`src/rtl/isa_pkg.sv`:
```
// Shared ISA definitions: instruction word geometry, field bit positions,
// program-load FSM states and the word packing helper used by the encoder.
package isa_pkg;

    localparam int unsigned INSTR_W   = 20;
    localparam int unsigned OPC_W     = 4;
    localparam int unsigned OPERAND_W = 8;
    localparam int unsigned REG_W     = 3;

    // Field positions, shared with the ID-stage decoder
    localparam int unsigned OPC_HI = 19;
    localparam int unsigned OPC_LO = 16;
    localparam int unsigned A_HI   = 15;
    localparam int unsigned A_LO   = 8;
    localparam int unsigned B_HI   = 7;
    localparam int unsigned B_LO   = 0;
    localparam int unsigned RS_LO  = 8;
    localparam int unsigned RT_LO  = 0;

    typedef enum logic [1:0] {
        ST_IDLE  = 2'd0,
        ST_LOAD  = 2'd1,
        ST_FLUSH = 2'd2,
        ST_DONE  = 2'd3
    } enc_state_t;

    // Reg mode places rs/rt in the low bits of the operand slots; rd is implicitly rs
    function automatic logic [INSTR_W-1:0] pack_word(
        input logic                 reg_mode,
        input logic [OPC_W-1:0]     opcode,
        input logic [OPERAND_W-1:0] a,
        input logic [OPERAND_W-1:0] b,
        input logic [REG_W-1:0]     rs,
        input logic [REG_W-1:0]     rt
    );
        logic [INSTR_W-1:0] w;
        w = '0;
        w[OPC_HI:OPC_LO] = opcode;
        if (reg_mode) begin
            w[RS_LO +: REG_W] = rs;
            w[RT_LO +: REG_W] = rt;
        end else begin
            w[A_HI:A_LO] = a;
            w[B_HI:B_LO] = b;
        end
        return w;
    endfunction

endpackage

```
`src/rtl/instr_encoder_if.sv`:
```
// Field-bundle stream (valid/ready) plus instruction-memory write port.
// slave : the encoder (consumes bundles, drives the imem write port)
// master: the producer / memory side
interface instr_encoder_if #(
    parameter int unsigned ADDR_W = 6
);
    import isa_pkg::*;

    logic                 in_valid;
    logic                 in_ready;
    logic                 in_last;
    logic                 in_reg_mode;
    logic [OPC_W-1:0]     in_opcode;
    logic [OPERAND_W-1:0] in_a;
    logic [OPERAND_W-1:0] in_b;
    logic [REG_W-1:0]     in_rs;
    logic [REG_W-1:0]     in_rt;
    logic                 imem_stall;
    logic                 imem_we;
    logic [ADDR_W-1:0]    imem_addr;
    logic [INSTR_W-1:0]   imem_wdata;

    modport slave (
        input  in_valid, in_last, in_reg_mode, in_opcode, in_a, in_b, in_rs, in_rt,
        output in_ready,
        input  imem_stall,
        output imem_we, imem_addr, imem_wdata
    );

    modport master (
        output in_valid, in_last, in_reg_mode, in_opcode, in_a, in_b, in_rs, in_rt,
        input  in_ready,
        output imem_stall,
        input  imem_we, imem_addr, imem_wdata
    );

endinterface

```
`src/rtl/sync_fifo.sv`:
```
// Synchronous FIFO, power-of-2 depth, synchronous active-low reset.
// Ports: i_push/i_wdata write side, i_pop/o_rdata read side (o_rdata is the
// current head), o_full/o_empty level flags. Push when full / pop when empty
// are ignored.
module sync_fifo #(
    parameter int unsigned WIDTH = 20,
    parameter int unsigned DEPTH = 4
) (
    input  logic             clk,
    input  logic             rst_n,
    input  logic             i_push,
    input  logic [WIDTH-1:0] i_wdata,
    input  logic             i_pop,
    output logic [WIDTH-1:0] o_rdata,
    output logic             o_full,
    output logic             o_empty
);
    localparam int unsigned PTR_W = $clog2(DEPTH);

    // Pointers carry one extra wrap bit to tell full from empty
    logic [PTR_W:0]   r_wptr;
    logic [PTR_W:0]   r_rptr;
    logic [WIDTH-1:0] r_mem [DEPTH];
    logic             w_push;
    logic             w_pop;

    assign o_empty = (r_wptr == r_rptr);
    assign o_full  = (r_wptr[PTR_W] != r_rptr[PTR_W]) &&
                     (r_wptr[PTR_W-1:0] == r_rptr[PTR_W-1:0]);
    assign w_push  = i_push && !o_full;
    assign w_pop   = i_pop && !o_empty;
    assign o_rdata = r_mem[r_rptr[PTR_W-1:0]];

    always_ff @(posedge clk) begin
        if (!rst_n) begin
            r_wptr <= '0;
            r_rptr <= '0;
        end else begin
            if (w_push) r_wptr <= r_wptr + (PTR_W+1)'(1);
            if (w_pop)  r_rptr <= r_rptr + (PTR_W+1)'(1);
        end
    end

    // Storage needs no reset; only the pointers define validity
    always_ff @(posedge clk) begin
        if (w_push) r_mem[r_wptr[PTR_W-1:0]] <= i_wdata;
    end

endmodule

```
`src/rtl/instr_encoder.sv`:
```
// Program-load engine: packs opcode/operand bundles into 20-bit words and
// streams them into instruction memory at auto-incrementing addresses.
// Ports: clk, rst_n (sync, active-low), start (begin load at addr 0),
// bus (field stream in / imem write port out), busy (LOAD or FLUSH),
// done (one-cycle completion pulse), overflow (sticky word drop),
// word_count (words written this load, saturating at 2**ADDR_W).
module instr_encoder
    import isa_pkg::*;
#(
    parameter int unsigned ADDR_W     = 6,
    parameter int unsigned FIFO_DEPTH = 4
) (
    input  logic            clk,
    input  logic            rst_n,
    input  logic            start,
    instr_encoder_if.slave  bus,
    output logic            busy,
    output logic            done,
    output logic            overflow,
    output logic [ADDR_W:0] word_count
);
    localparam logic [ADDR_W:0] CAP = {1'b1, {ADDR_W{1'b0}}};

    enc_state_t          r_state;
    logic                r_busy;
    logic                r_done;
    logic                r_overflow;
    logic [ADDR_W:0]     r_word_count;
    logic                r_we;
    logic [ADDR_W-1:0]   r_addr;
    logic [INSTR_W-1:0]  r_wdata;

    logic                w_full;
    logic                w_empty;
    logic                w_push;
    logic                w_pop;
    logic                w_start_load;
    logic [INSTR_W-1:0]  w_word;
    logic [INSTR_W-1:0]  w_head;

    assign w_word = pack_word(bus.in_reg_mode, bus.in_opcode, bus.in_a, bus.in_b,
                              bus.in_rs, bus.in_rt);

    // Ready depends only on state and FIFO level; no bypass when full
    assign bus.in_ready  = (r_state == ST_LOAD) && !w_full;
    assign w_push        = bus.in_valid && bus.in_ready;
    assign w_pop         = !w_empty && !bus.imem_stall;
    assign w_start_load  = start && (r_state == ST_IDLE);

    sync_fifo #(
        .WIDTH (INSTR_W),
        .DEPTH (FIFO_DEPTH)
    ) u_fifo (
        .clk     (clk),
        .rst_n   (rst_n),
        .i_push  (w_push),
        .i_wdata (w_word),
        .i_pop   (w_pop),
        .o_rdata (w_head),
        .o_full  (w_full),
        .o_empty (w_empty)
    );

    // Load-sequencing FSM with registered busy/done
    always_ff @(posedge clk) begin
        if (!rst_n) begin
            r_state <= ST_IDLE;
            r_busy  <= 1'b0;
            r_done  <= 1'b0;
        end else begin
            case (r_state)
                ST_IDLE: begin
                    if (start) begin
                        r_state <= ST_LOAD;
                        r_busy  <= 1'b1;
                    end
                end
                ST_LOAD: begin
                    if (w_push && bus.in_last) r_state <= ST_FLUSH;
                end
                ST_FLUSH: begin
                    // Wait until the last popped word has left the output register
                    if (w_empty && !r_we) begin
                        r_state <= ST_DONE;
                        r_busy  <= 1'b0;
                        r_done  <= 1'b1;
                    end
                end
                ST_DONE: begin
                    r_state <= ST_IDLE;
                    r_done  <= 1'b0;
                end
                default: begin
                    r_state <= ST_IDLE;
                    r_busy  <= 1'b0;
                    r_done  <= 1'b0;
                end
            endcase
        end
    end

    // Write issue: word_count doubles as the address counter, so it never wraps
    always_ff @(posedge clk) begin
        if (!rst_n) begin
            r_we         <= 1'b0;
            r_addr       <= '0;
            r_wdata      <= '0;
            r_word_count <= '0;
            r_overflow   <= 1'b0;
        end else begin
            r_we <= 1'b0;
            if (w_start_load) begin
                r_word_count <= '0;
                r_overflow   <= 1'b0;
            end
            if (w_pop) begin
                if (r_word_count == CAP) begin
                    r_overflow <= 1'b1;
                end else begin
                    r_we         <= 1'b1;
                    r_addr       <= r_word_count[ADDR_W-1:0];
                    r_wdata      <= w_head;
                    r_word_count <= r_word_count + (ADDR_W+1)'(1);
                end
            end
        end
    end

    assign bus.imem_we    = r_we;
    assign bus.imem_addr  = r_addr;
    assign bus.imem_wdata = r_wdata;
    assign busy           = r_busy;
    assign done           = r_done;
    assign overflow       = r_overflow;
    assign word_count     = r_word_count;

endmodule

```
`src/flat_wrapper.sv`:
```
// flat-port wrapper written by rule: the top's interface ports become plain ports
module instr_encoder_flat import isa_pkg::*;
#(
    parameter int unsigned ADDR_W     = 6,
    parameter int unsigned FIFO_DEPTH = 4
)
  (clk, rst_n, start, busy, done, overflow, word_count, bus_in_valid, bus_in_last, bus_in_reg_mode, bus_in_opcode, bus_in_a, bus_in_b, bus_in_rs, bus_in_rt, bus_in_ready, bus_imem_stall, bus_imem_we, bus_imem_addr, bus_imem_wdata);
  instr_encoder_if #(.ADDR_W(ADDR_W)) bus_i ();
  input  logic clk;
  input  logic rst_n;
  input  logic start;
  output logic busy;
  output logic done;
  output logic overflow;
  output logic [ADDR_W:0] word_count;
  input wire logic [$bits(bus_i.in_valid)-1:0] bus_in_valid;
  input wire logic [$bits(bus_i.in_last)-1:0] bus_in_last;
  input wire logic [$bits(bus_i.in_reg_mode)-1:0] bus_in_reg_mode;
  input wire logic [$bits(bus_i.in_opcode)-1:0] bus_in_opcode;
  input wire logic [$bits(bus_i.in_a)-1:0] bus_in_a;
  input wire logic [$bits(bus_i.in_b)-1:0] bus_in_b;
  input wire logic [$bits(bus_i.in_rs)-1:0] bus_in_rs;
  input wire logic [$bits(bus_i.in_rt)-1:0] bus_in_rt;
  output wire logic [$bits(bus_i.in_ready)-1:0] bus_in_ready;
  input wire logic [$bits(bus_i.imem_stall)-1:0] bus_imem_stall;
  output wire logic [$bits(bus_i.imem_we)-1:0] bus_imem_we;
  output wire logic [$bits(bus_i.imem_addr)-1:0] bus_imem_addr;
  output wire logic [$bits(bus_i.imem_wdata)-1:0] bus_imem_wdata;
  assign bus_i.in_valid = bus_in_valid;
  assign bus_i.in_last = bus_in_last;
  assign bus_i.in_reg_mode = bus_in_reg_mode;
  assign bus_i.in_opcode = bus_in_opcode;
  assign bus_i.in_a = bus_in_a;
  assign bus_i.in_b = bus_in_b;
  assign bus_i.in_rs = bus_in_rs;
  assign bus_i.in_rt = bus_in_rt;
  assign bus_in_ready = bus_i.in_ready;
  assign bus_i.imem_stall = bus_imem_stall;
  assign bus_imem_we = bus_i.imem_we;
  assign bus_imem_addr = bus_i.imem_addr;
  assign bus_imem_wdata = bus_i.imem_wdata;
  instr_encoder #(.ADDR_W(ADDR_W), .FIFO_DEPTH(FIFO_DEPTH)) u_core (.clk(clk), .rst_n(rst_n), .start(start), .bus(bus_i), .busy(busy), .done(done), .overflow(overflow), .word_count(word_count));
endmodule
```
`config.mk`:
```
export PLATFORM = ihp-sg13g2
export DESIGN_NAME = instr_encoder_flat
export DESIGN_NICKNAME = d
export VERILOG_FILES = /design/src/rtl/isa_pkg.sv /design/src/rtl/instr_encoder_if.sv /design/src/rtl/sync_fifo.sv /design/src/rtl/instr_encoder.sv /design/src/flat_wrapper.sv
export SDC_FILE = /design/constraint.sdc
export NUM_CORES = 1
export LEC_CHECK = 0
export ABC_CLOCK_PERIOD_IN_PS = 2050
export BUFFER_PORTS_ARGS = -buffer_cell sg13g2_buf_4
export CAP_MARGIN = 20
export CORE_MARGIN = 24
export CORE_UTILIZATION = 25
export DETAILED_ROUTE_END_ITERATION = 16
export GPL_ROUTABILITY_DRIVEN = 0
export HOLD_SLACK_MARGIN = 0.08
export PLACE_DENSITY = 0.43
export SLEW_MARGIN = 5
export SYNTH_ARGS = -nofsm -noshare
export SYNTH_HDL_FRONTEND = slang
export SYNTH_HIERARCHICAL = 1
export SYNTH_SLANG_ARGS = --single-unit
```
`constraint.sdc`:
```
create_clock -name clk -period 2.05 [get_ports clk]
set_clock_uncertainty 0.05 [all_clocks]
set_input_delay 0.205 -clock clk [delete_from_list [all_inputs] [get_ports clk]]
set_output_delay 0.205 -clock clk [all_outputs]
set_load 0.02 [all_outputs]
```
`ihp-sg13g2_excerpts/config.mk`:
```
# Excerpt of ihp-sg13g2/config.mk
# A value set with ?= is a default, which the design's own settings replace.
export DONT_USE_CELLS += \
sg13g2_lgcp_1 \
sg13g2_sighold \
sg13g2_slgcp_1 \
sg13g2_dfrbp_2
export IO_PLACER_V ?= Metal2
export IO_PLACER_H ?= Metal3
export CORE_MARGIN ?= 17.5
export PLACE_DENSITY ?= 0.65
export MIN_ROUTING_LAYER    ?= Metal2
export MAX_ROUTING_LAYER    ?= Metal5
```
`ihp-sg13g2_excerpts/tech.lef`:
```
# Excerpt of ihp-sg13g2/lef/sg13g2_tech.lef
LAYER Metal2
  TYPE ROUTING ;
  DIRECTION VERTICAL ;
  PITCH 0.48 ;
  WIDTH 0.20 ;
END Metal2
LAYER Metal3
  TYPE ROUTING ;
  DIRECTION HORIZONTAL ;
  PITCH 0.42 ;
  WIDTH 0.20 ;
END Metal3
LAYER Metal4
  TYPE ROUTING ;
  DIRECTION VERTICAL ;
  PITCH 0.48 ;
  WIDTH 0.20 ;
END Metal4
LAYER Metal5
  TYPE ROUTING ;
  DIRECTION HORIZONTAL ;
  PITCH 0.42 ;
  WIDTH 0.20 ;
END Metal5
# Excerpt of ihp-sg13g2/lef/sg13g2_stdcell.lef
SITE CoreSite
  CLASS CORE ;
  SIZE 0.48 BY 3.78 ;
END CoreSite
```
`ihp-sg13g2_excerpts/setRC.tcl`:
```
# Excerpt of ihp-sg13g2/setRC.tcl
# kohm/um and pF/um, for estimates until the routed wires are extracted.
set_layer_rc -layer Metal2 -resistance 2.53519E-03 -capacitance 1.69121E-04
set_layer_rc -layer Metal3 -resistance 1.54329E-03 -capacitance 1.82832E-04
set_layer_rc -layer Metal4 -resistance 6.31424E-04 -capacitance 1.66454E-04
set_layer_rc -layer Metal5 -resistance 6.84051E-04 -capacitance 8.57431E-05
set_wire_rc -signal -resistance 2.07259E-03 -capacitance 1.73072E-04
set_wire_rc -clock -resistance 2.48603E-03 -capacitance 1.44812E-04
```
`ihp-sg13g2_excerpts/cells.lib`:
```
/* Excerpt of the cell library that the flow read, with its values unchanged. Cells: for some kinds
   of gate, the type with the most instances after synthesis. It also covers part of the worst setup
   path after layout. Delay tables are given for some arcs of that path, cut to the rows and columns
   near its slews and loads. Where several tables fit an arc's edges, the slowest sets its delay;
   tables that set no delay on this path are left out. Everything else is left out. */
/* ihp-sg13g2/lib/sg13g2_stdcell_typ_1p20V_25C.lib */
library (sg13g2_stdcell_typ_1p20V_25C) {
  delay_model : table_lookup;
  capacitive_load_unit (1,pf);
  leakage_power_unit : "1pW";
  time_unit : "1ns";
  voltage_unit : "1V";
  nom_temperature : 25;
  nom_voltage : 1.2;
  operating_conditions (sg13g2_stdcell_typ_1p20V_25C) {
    process : 1;
    temperature : 25;
    voltage : 1.2;
  }
  lu_table_template (TIMING_DELAY_7x7ds1) {
    variable_1 : input_net_transition;
    variable_2 : total_output_net_capacitance;
  }
  cell (sg13g2_and2_1) {
    area : 9.072;
    cell_leakage_power : 137.61;
    pin (X) {
      direction : "output";
      function : "(A*B)";
    }
    pin (A) {
      direction : "input";
      capacitance : 0.00254256;
    }
    pin (B) {
      direction : "input";
      capacitance : 0.00253612;
    }
  }
  cell (sg13g2_dfrbpq_1) {
    area : 48.9888;
    cell_leakage_power : 510.516;
    pin (Q) {
      direction : "output";
      function : "IQ";
      timing () {
        related_pin : "CLK";
        timing_sense : non_unate;
        timing_type : rising_edge;
        cell_rise (TIMING_DELAY_7x7ds1) {
          index_1 ("0.0186, 0.0966, 0.174");
          index_2 ("0.001, 0.0234, 0.039");
          values ( \
            "0.156312, 0.221556, 0.264872", \
            "0.193883, 0.259702, 0.303134", \
            "0.219552, 0.28525, 0.328671" \
          );
        }
      }
    }
    pin (CLK) {
      direction : "input";
      capacitance : 0.00276968;
    }
    pin (D) {
      direction : "input";
      capacitance : 0.00141962;
    }
    pin (RESET_B) {
      direction : "input";
      capacitance : 0.00508666;
    }
    ff (IQ,IQN) {
      clear : "RESET_B'";
      clocked_on : "CLK";
      next_state : "D";
    }
  }
  cell (sg13g2_mux2_1) {
    area : 18.144;
    cell_leakage_power : 246.339;
    pin (X) {
      direction : "output";
      function : "(!S*A0)+(S*A1)";
    }
    pin (A0) {
      direction : "input";
      capacitance : 0.00278055;
    }
    pin (A1) {
      direction : "input";
      capacitance : 0.00288461;
    }
    pin (S) {
      direction : "input";
      capacitance : 0.00505031;
    }
  }
  cell (sg13g2_nand2_1) {
    area : 7.2576;
    pin (Y) {
      direction : "output";
      function : "!(A*B)";
      timing () {
        related_pin : "B";
        timing_sense : negative_unate;
        timing_type : combinational;
        cell_fall (TIMING_DELAY_7x7ds1) {
          index_1 ("0.174, 0.3294");
          index_2 ("0.001, 0.0234");
          values ( \
            "0.0739712, 0.196359", \
            "0.0923331, 0.247586" \
          );
        }
      }
    }
    pin (A) {
      direction : "input";
      capacitance : 0.00288593;
    }
    pin (B) {
      direction : "input";
      capacitance : 0.00297812;
    }
  }
  cell (sg13g2_nor3_1) {
    area : 9.072;
    pin (Y) {
      direction : "output";
      function : "!(A+B+C)";
      timing () {
        related_pin : "A";
        timing_sense : negative_unate;
        timing_type : combinational;
        cell_rise (TIMING_DELAY_7x7ds1) {
          index_1 ("0.0186, 0.0966");
          index_2 ("0.001, 0.0234, 0.039");
          values ( \
            "0.0767666, 0.275602, 0.412142", \
            "0.10234, 0.302984, 0.439952" \
          );
        }
      }
    }
    pin (A) {
      direction : "input";
      capacitance : 0.00301098;
    }
    pin (B) {
      direction : "input";
      capacitance : 0.00302226;
    }
    pin (C) {
      direction : "input";
      capacitance : 0.00289876;
    }
  }
  cell (sg13g2_xor2_1) {
    area : 14.5152;
    pin (X) {
      direction : "output";
      function : "(A^B)";
      timing () {
        related_pin : "B";
        timing_sense : positive_unate;
        timing_type : combinational;
        when : "!A";
        cell_rise (TIMING_DELAY_7x7ds1) {
          index_1 ("0.0966, 0.174");
          index_2 ("0.001, 0.0234, 0.039");
          values ( \
            "0.106176, 0.236836, 0.326459", \
            "0.127468, 0.258204, 0.347816" \
          );
        }
      }
    }
    pin (A) {
      direction : "input";
      capacitance : 0.00574527;
    }
    pin (B) {
      direction : "input";
      capacitance : 0.00513561;
    }
  }
}
```
The excerpt's cells in the synthesized netlist

Instances and area:

| cell             | count | area (um^2) |
|---|---|---|
| dfrbpq_1         | 127   | 6,221.6 |
| mux2_1           | 106   | 1,923.3 |
| and2_1           | 45    | 408.2 |
| nand2_1          | 14    | 101.6 |
| xor2_1           | 4     | 58.1 |
| nor3_1           | 3     | 27.2 |
| other types (27) | 155   | 2,277.1 |
| total            | 454   | 11,017.0 |

Worst setup path after layout, arc by arc

With extracted wires. A load is pins plus wire; the timer also models wire resistance, so a delay can differ from the table's value at that load.

Kind: register to register
Launch clock arrival: 0.3636 ns

Arc by arc:

| cell     | arc    | transitions | input wire delay (ns) | input transition (ns) | load (pF) | arc delay (ns) | output arrival (ns) |
|---|---|---|---|---|---|---|---|
| dfrbpq_1 | CLK->Q | rise->rise  | 0.0000                | 0.0240                | 0.0325    | 0.2493         | 0.6130 |
| xor2_1   | B->X   | rise->rise  | 0.0002                | 0.1371                | 0.0139    | 0.1927         | 0.8058 |
| nor3_2   | B->Y   | rise->fall  | 0.0001                | 0.1409                | 0.0291    | 0.1134         | 0.9193 |
| nor3_1   | A->Y   | fall->rise  | 0.0003                | 0.0788                | 0.0109    | 0.1852         | 1.1048 |
| nand2_1  | B->Y   | rise->fall  | 0.0001                | 0.1743                | 0.0154    | 0.1526         | 1.2575 |
| nor3_2   | C->Y   | fall->rise  | 0.0001                | 0.1159                | 0.0700    | 0.3923         | 1.6500 |
| buf_8    | A->X   | rise->rise  | 0.0017                | 0.4579                | 0.0695    | 0.2042         | 1.8559 |
| mux2_1   | S->X   | rise->fall  | 0.0014                | 0.0612                | 0.0049    | 0.1684         | 2.0258 |

Arrival time: 2.0258 ns
Data required time: 2.2415 ns
Path slack: 0.2157 ns

==> results.yml <==
clocking:
  clk_pin_slew_ns: 0.02
  cts_root_buffer: "buf_8"
  cts.sinks: 127
  htreeDepth: 5
  cts_tree: "done"
  clock_latency_ns: 0.36
  cts_made_buffers: 49
  post_cts_resized: 0
  cts_buffer_depth: 3
grt:
  grt_use_total_pct: 4.329
  grt_remaining_overflow: 0
  grt_pass1_wl_mm: 31.72
  first_global_vias: 4284
  grt_max_degree: 17
  grt_antenna_before_repair: 0
setup_path:
  cp.required_ns: 2.24
  path_buf_inv: 1
  critPathTopFamily: "simple AND/OR/NAND/NOR gates"
  cpMaxStageDelayCell: "nor3_2"
  critPathMaxStageDelay_ns: 0.39
  endpoint_kind: "flip-flop"
  crit_fanout: 8
  cp-start-kind: "flip-flop"
  cp_data_arrival_time_ns: 2.03
  crit_top_cell: "nor3_2"
  crit_type: "reg -> reg"
  cp_cell_sequence: "xor2_1 -> nor3_2 -> nor3_1 -> nand2_1 -> nor3_2 -> buf_8 -> mux2_1"
yosys:
  post-synth-top-area-cell: "dfrbpq_1"
  syn_avg_cell_area_um2: 24.27
  seq_area_frac_synth_pct: 56.47
  netlist_area_um2: 11020
  ys.flop_type: "dfrbpq_1"
  synth_top_area_share_pct: 56.47
  synth_cells: 454
  synth_area_leaders: "dfrbpq_1 (56%), mux2_1 (17%), mux4_1 (6.9%), and2_1 (3.7%), buf_16 (2.1%)"
  yosysWarnings: 5
  ys_ff_latch: 127
  ys_types: 33
sta:
  drv_fanout: 1
  max_slew_margin_pct: 81.74
  fmax_mhz: 545.2
  setup_viol: 0
  fin_crit_ns: 1.834
  setup_tns_ns: 0
  fin_ws_ns: 0.2157
  drv_slew: 0
  rsz0062_at_grt: "no"
  fin_crit_sh_pct: 89.48
  worst_pin_slew_ns: 0.4579
  hold_violations: 0
routing:
  wl_mm: 21.18
  drtAntennaViolNets: 0
  num_vias: 3885
  drc: 0
  drt-initial-drc-count: 122
  wl_per_cell_um: 29.25
  viasPerCell: 5.366
  drt_pre_antenna_iters: 4
layout:
  drive_gt1_share_pct: 19.61
  nFillCells: 2714
  synthToLayoutAreaGrowth_pct: 31.77
  final_nets: 758
  antenna_cells: 0
  stdcell_area_um2: 14520
die:
  fp.dieArea_um2: 66530
  core_um2: 42820
  std_cell_rows: 54
  tap_cells: 0
  initial_core_util_pct: 25.73
  die_width_um: 257.9
  die_y_um: 257.9
  io_pins: 71
power:
  p_leak_uw: 1.869
  cellPowerDensity_nw_per_um2: 521.8
  vdd_ir_drop_max_uv: 4327
outcome:
  violations: "max-fanout violations"
  status: "complete, but fails checks"
worst_hold_path:
  holdCritPathClass: "in -> reg"
placed_design:
  port_buffers: 70
  dpl.hpwl_mm: 15.73
  placed_area_um2: 12820
  dp_slack_ns: -0.04798
run:
  drv_cap: 0
[cell usage in the layout, fill, tap and decap left out]
cell	instances
nor4_2	2
nand3b_1	2
nor2_1	7
or3_1	4
mux4_1	20
buf_16	16
o21ai_1	19
tiehi	127
xnor2_1	1
nor3_1	3
dlygate4sd3_1	7
nand2_1	14
nor2b_1	13
buf_8	38
or3_2	1
xor2_1	4
buf_4	70
nor3_2	4
a21oi_1	18
or2_1	1
nand3_1	11
nand4_1	3
mux2_2	1
and2_1	45
inv_1	10
dfrbpq_1	127
nor2_2	1
nand2b_1	3
mux2_1	106
and4_2	1
a221oi_1	2
inv_2	2
buf_2	6
buf_1	35
[final cells by class]
| class | count | area, um2 | area share, % |
|---|---|---|---|
| sequential | 127 | 6222 | 42.86 |
| multi-input combinational | 286 | 4244 | 29.23 |
| timing repair buffer | 123 | 1557 | 10.72 |
| clock buffer | 49 | 1504 | 10.36 |
| tie | 127 | 921.7 | 6.349 |
| inverter | 11 | 63.50 | 0.4374 |
| clock inverter | 1 | 5.443 | 0.03750 |
[logic make-up after synthesis]
group	Yosys count	share of synthesized area, %
buffers and inverters	39	4.875
XOR/XNOR	5	0.6588
AO/OA/AOI/OAI	39	3.310
flip-flops	127	56.47
other	2	0.1318
AND/OR/NAND/NOR	115	9.997
multiplexers	127	24.56
[stage by stage]
step                cells  power [uW]  util (%)  hold slack (ns)
floorplan             579        4192         -           0.2486
finish                724        7575     33.91          0.09758
detailed placement    662        4347     29.95           0.2393
global placement      662        4342     29.95           0.2393
CTS                   722        7637     33.83          0.08027
global route          724        7821     33.91          0.08580
[power by group]
part | total, uW | switching [uW] | internal (uW)
clock network | 3250 | 940 | 2310
registers | 3790 | 91.2 | 3700
logic | 530 | 194 | 336
total | 7570 | 1220 | 6350
[worst paths after layout]
kind                           endpoint  cells past startpoint  slack, ns                    start
max          u_core/u_fifo/r_mem[3][12]                      7       0.22  u_core/u_fifo/r_wptr[0]
min           u_core/u_fifo/r_mem[1][6]                      3        0.1              bus_in_b[6]
max reg2reg  u_core/u_fifo/r_mem[3][12]                      7       0.22  u_core/u_fifo/r_wptr[0]
min reg2reg                 u_core/done                      2       0.25              u_core/done
[Yosys cell counts, types with 3 or more instances]
cell and instances:
o21ai_1 19, and2_1 45, dfrbpq_1 127, mux2_1 106
buf_16 5, buf_1 13, xor2_1 4, mux4_1 20
nand3_1 11, nor2_1 7, nand2_1 14, a21oi_1 18
buf_4 6, nor3_1 3, nand4_1 3, nand2b_1 3
or3_1 4, nor3_2 4, inv_1 9, nor2b_1 13
[tightest hold or removal path: cells and delay by family]
family | cells | cell delay, ns
simple gates | 1 | 0.09
mux | 1 | 0.12
buf+inv | 1 | 0.06
[flip-flops by register name, summed over array words and instances (netlist names), named ones only]
signal / count
u_core/busy: 1
u_core/overflow: 1
u_core/r_state: 2
u_core/bus.imem_addr: 6
u_core/word_count: 7
u_core/bus.imem_wdata: 20
u_core/bus.imem_we: 1
u_core/u_fifo/r_wptr: 3
u_core/done: 1
u_core/u_fifo/r_rptr: 3
u_core/u_fifo/r_mem: 80
[layer usage]
layer   GRT usage [%]  up-vias  routed length [um]  share of wire, %
Metal1              -     2154                   -                 -
Metal2          9.650     1719               10720                51
Metal3          7.818       12               10370                49
Metal4              0        0                  99              0.47
Metal5              0        -                   0                 0
[what timing repair did]
action | in CTS | in global routing
setup buffers | 3 | 2
endpoints found under the hold margin | 26 | 0
pin swaps | 1 | 1
endpoints found under the setup margin | 13 | 14
hold buffers | 7 | 0
No activity file was read; power rests on OpenSTA's default activity.
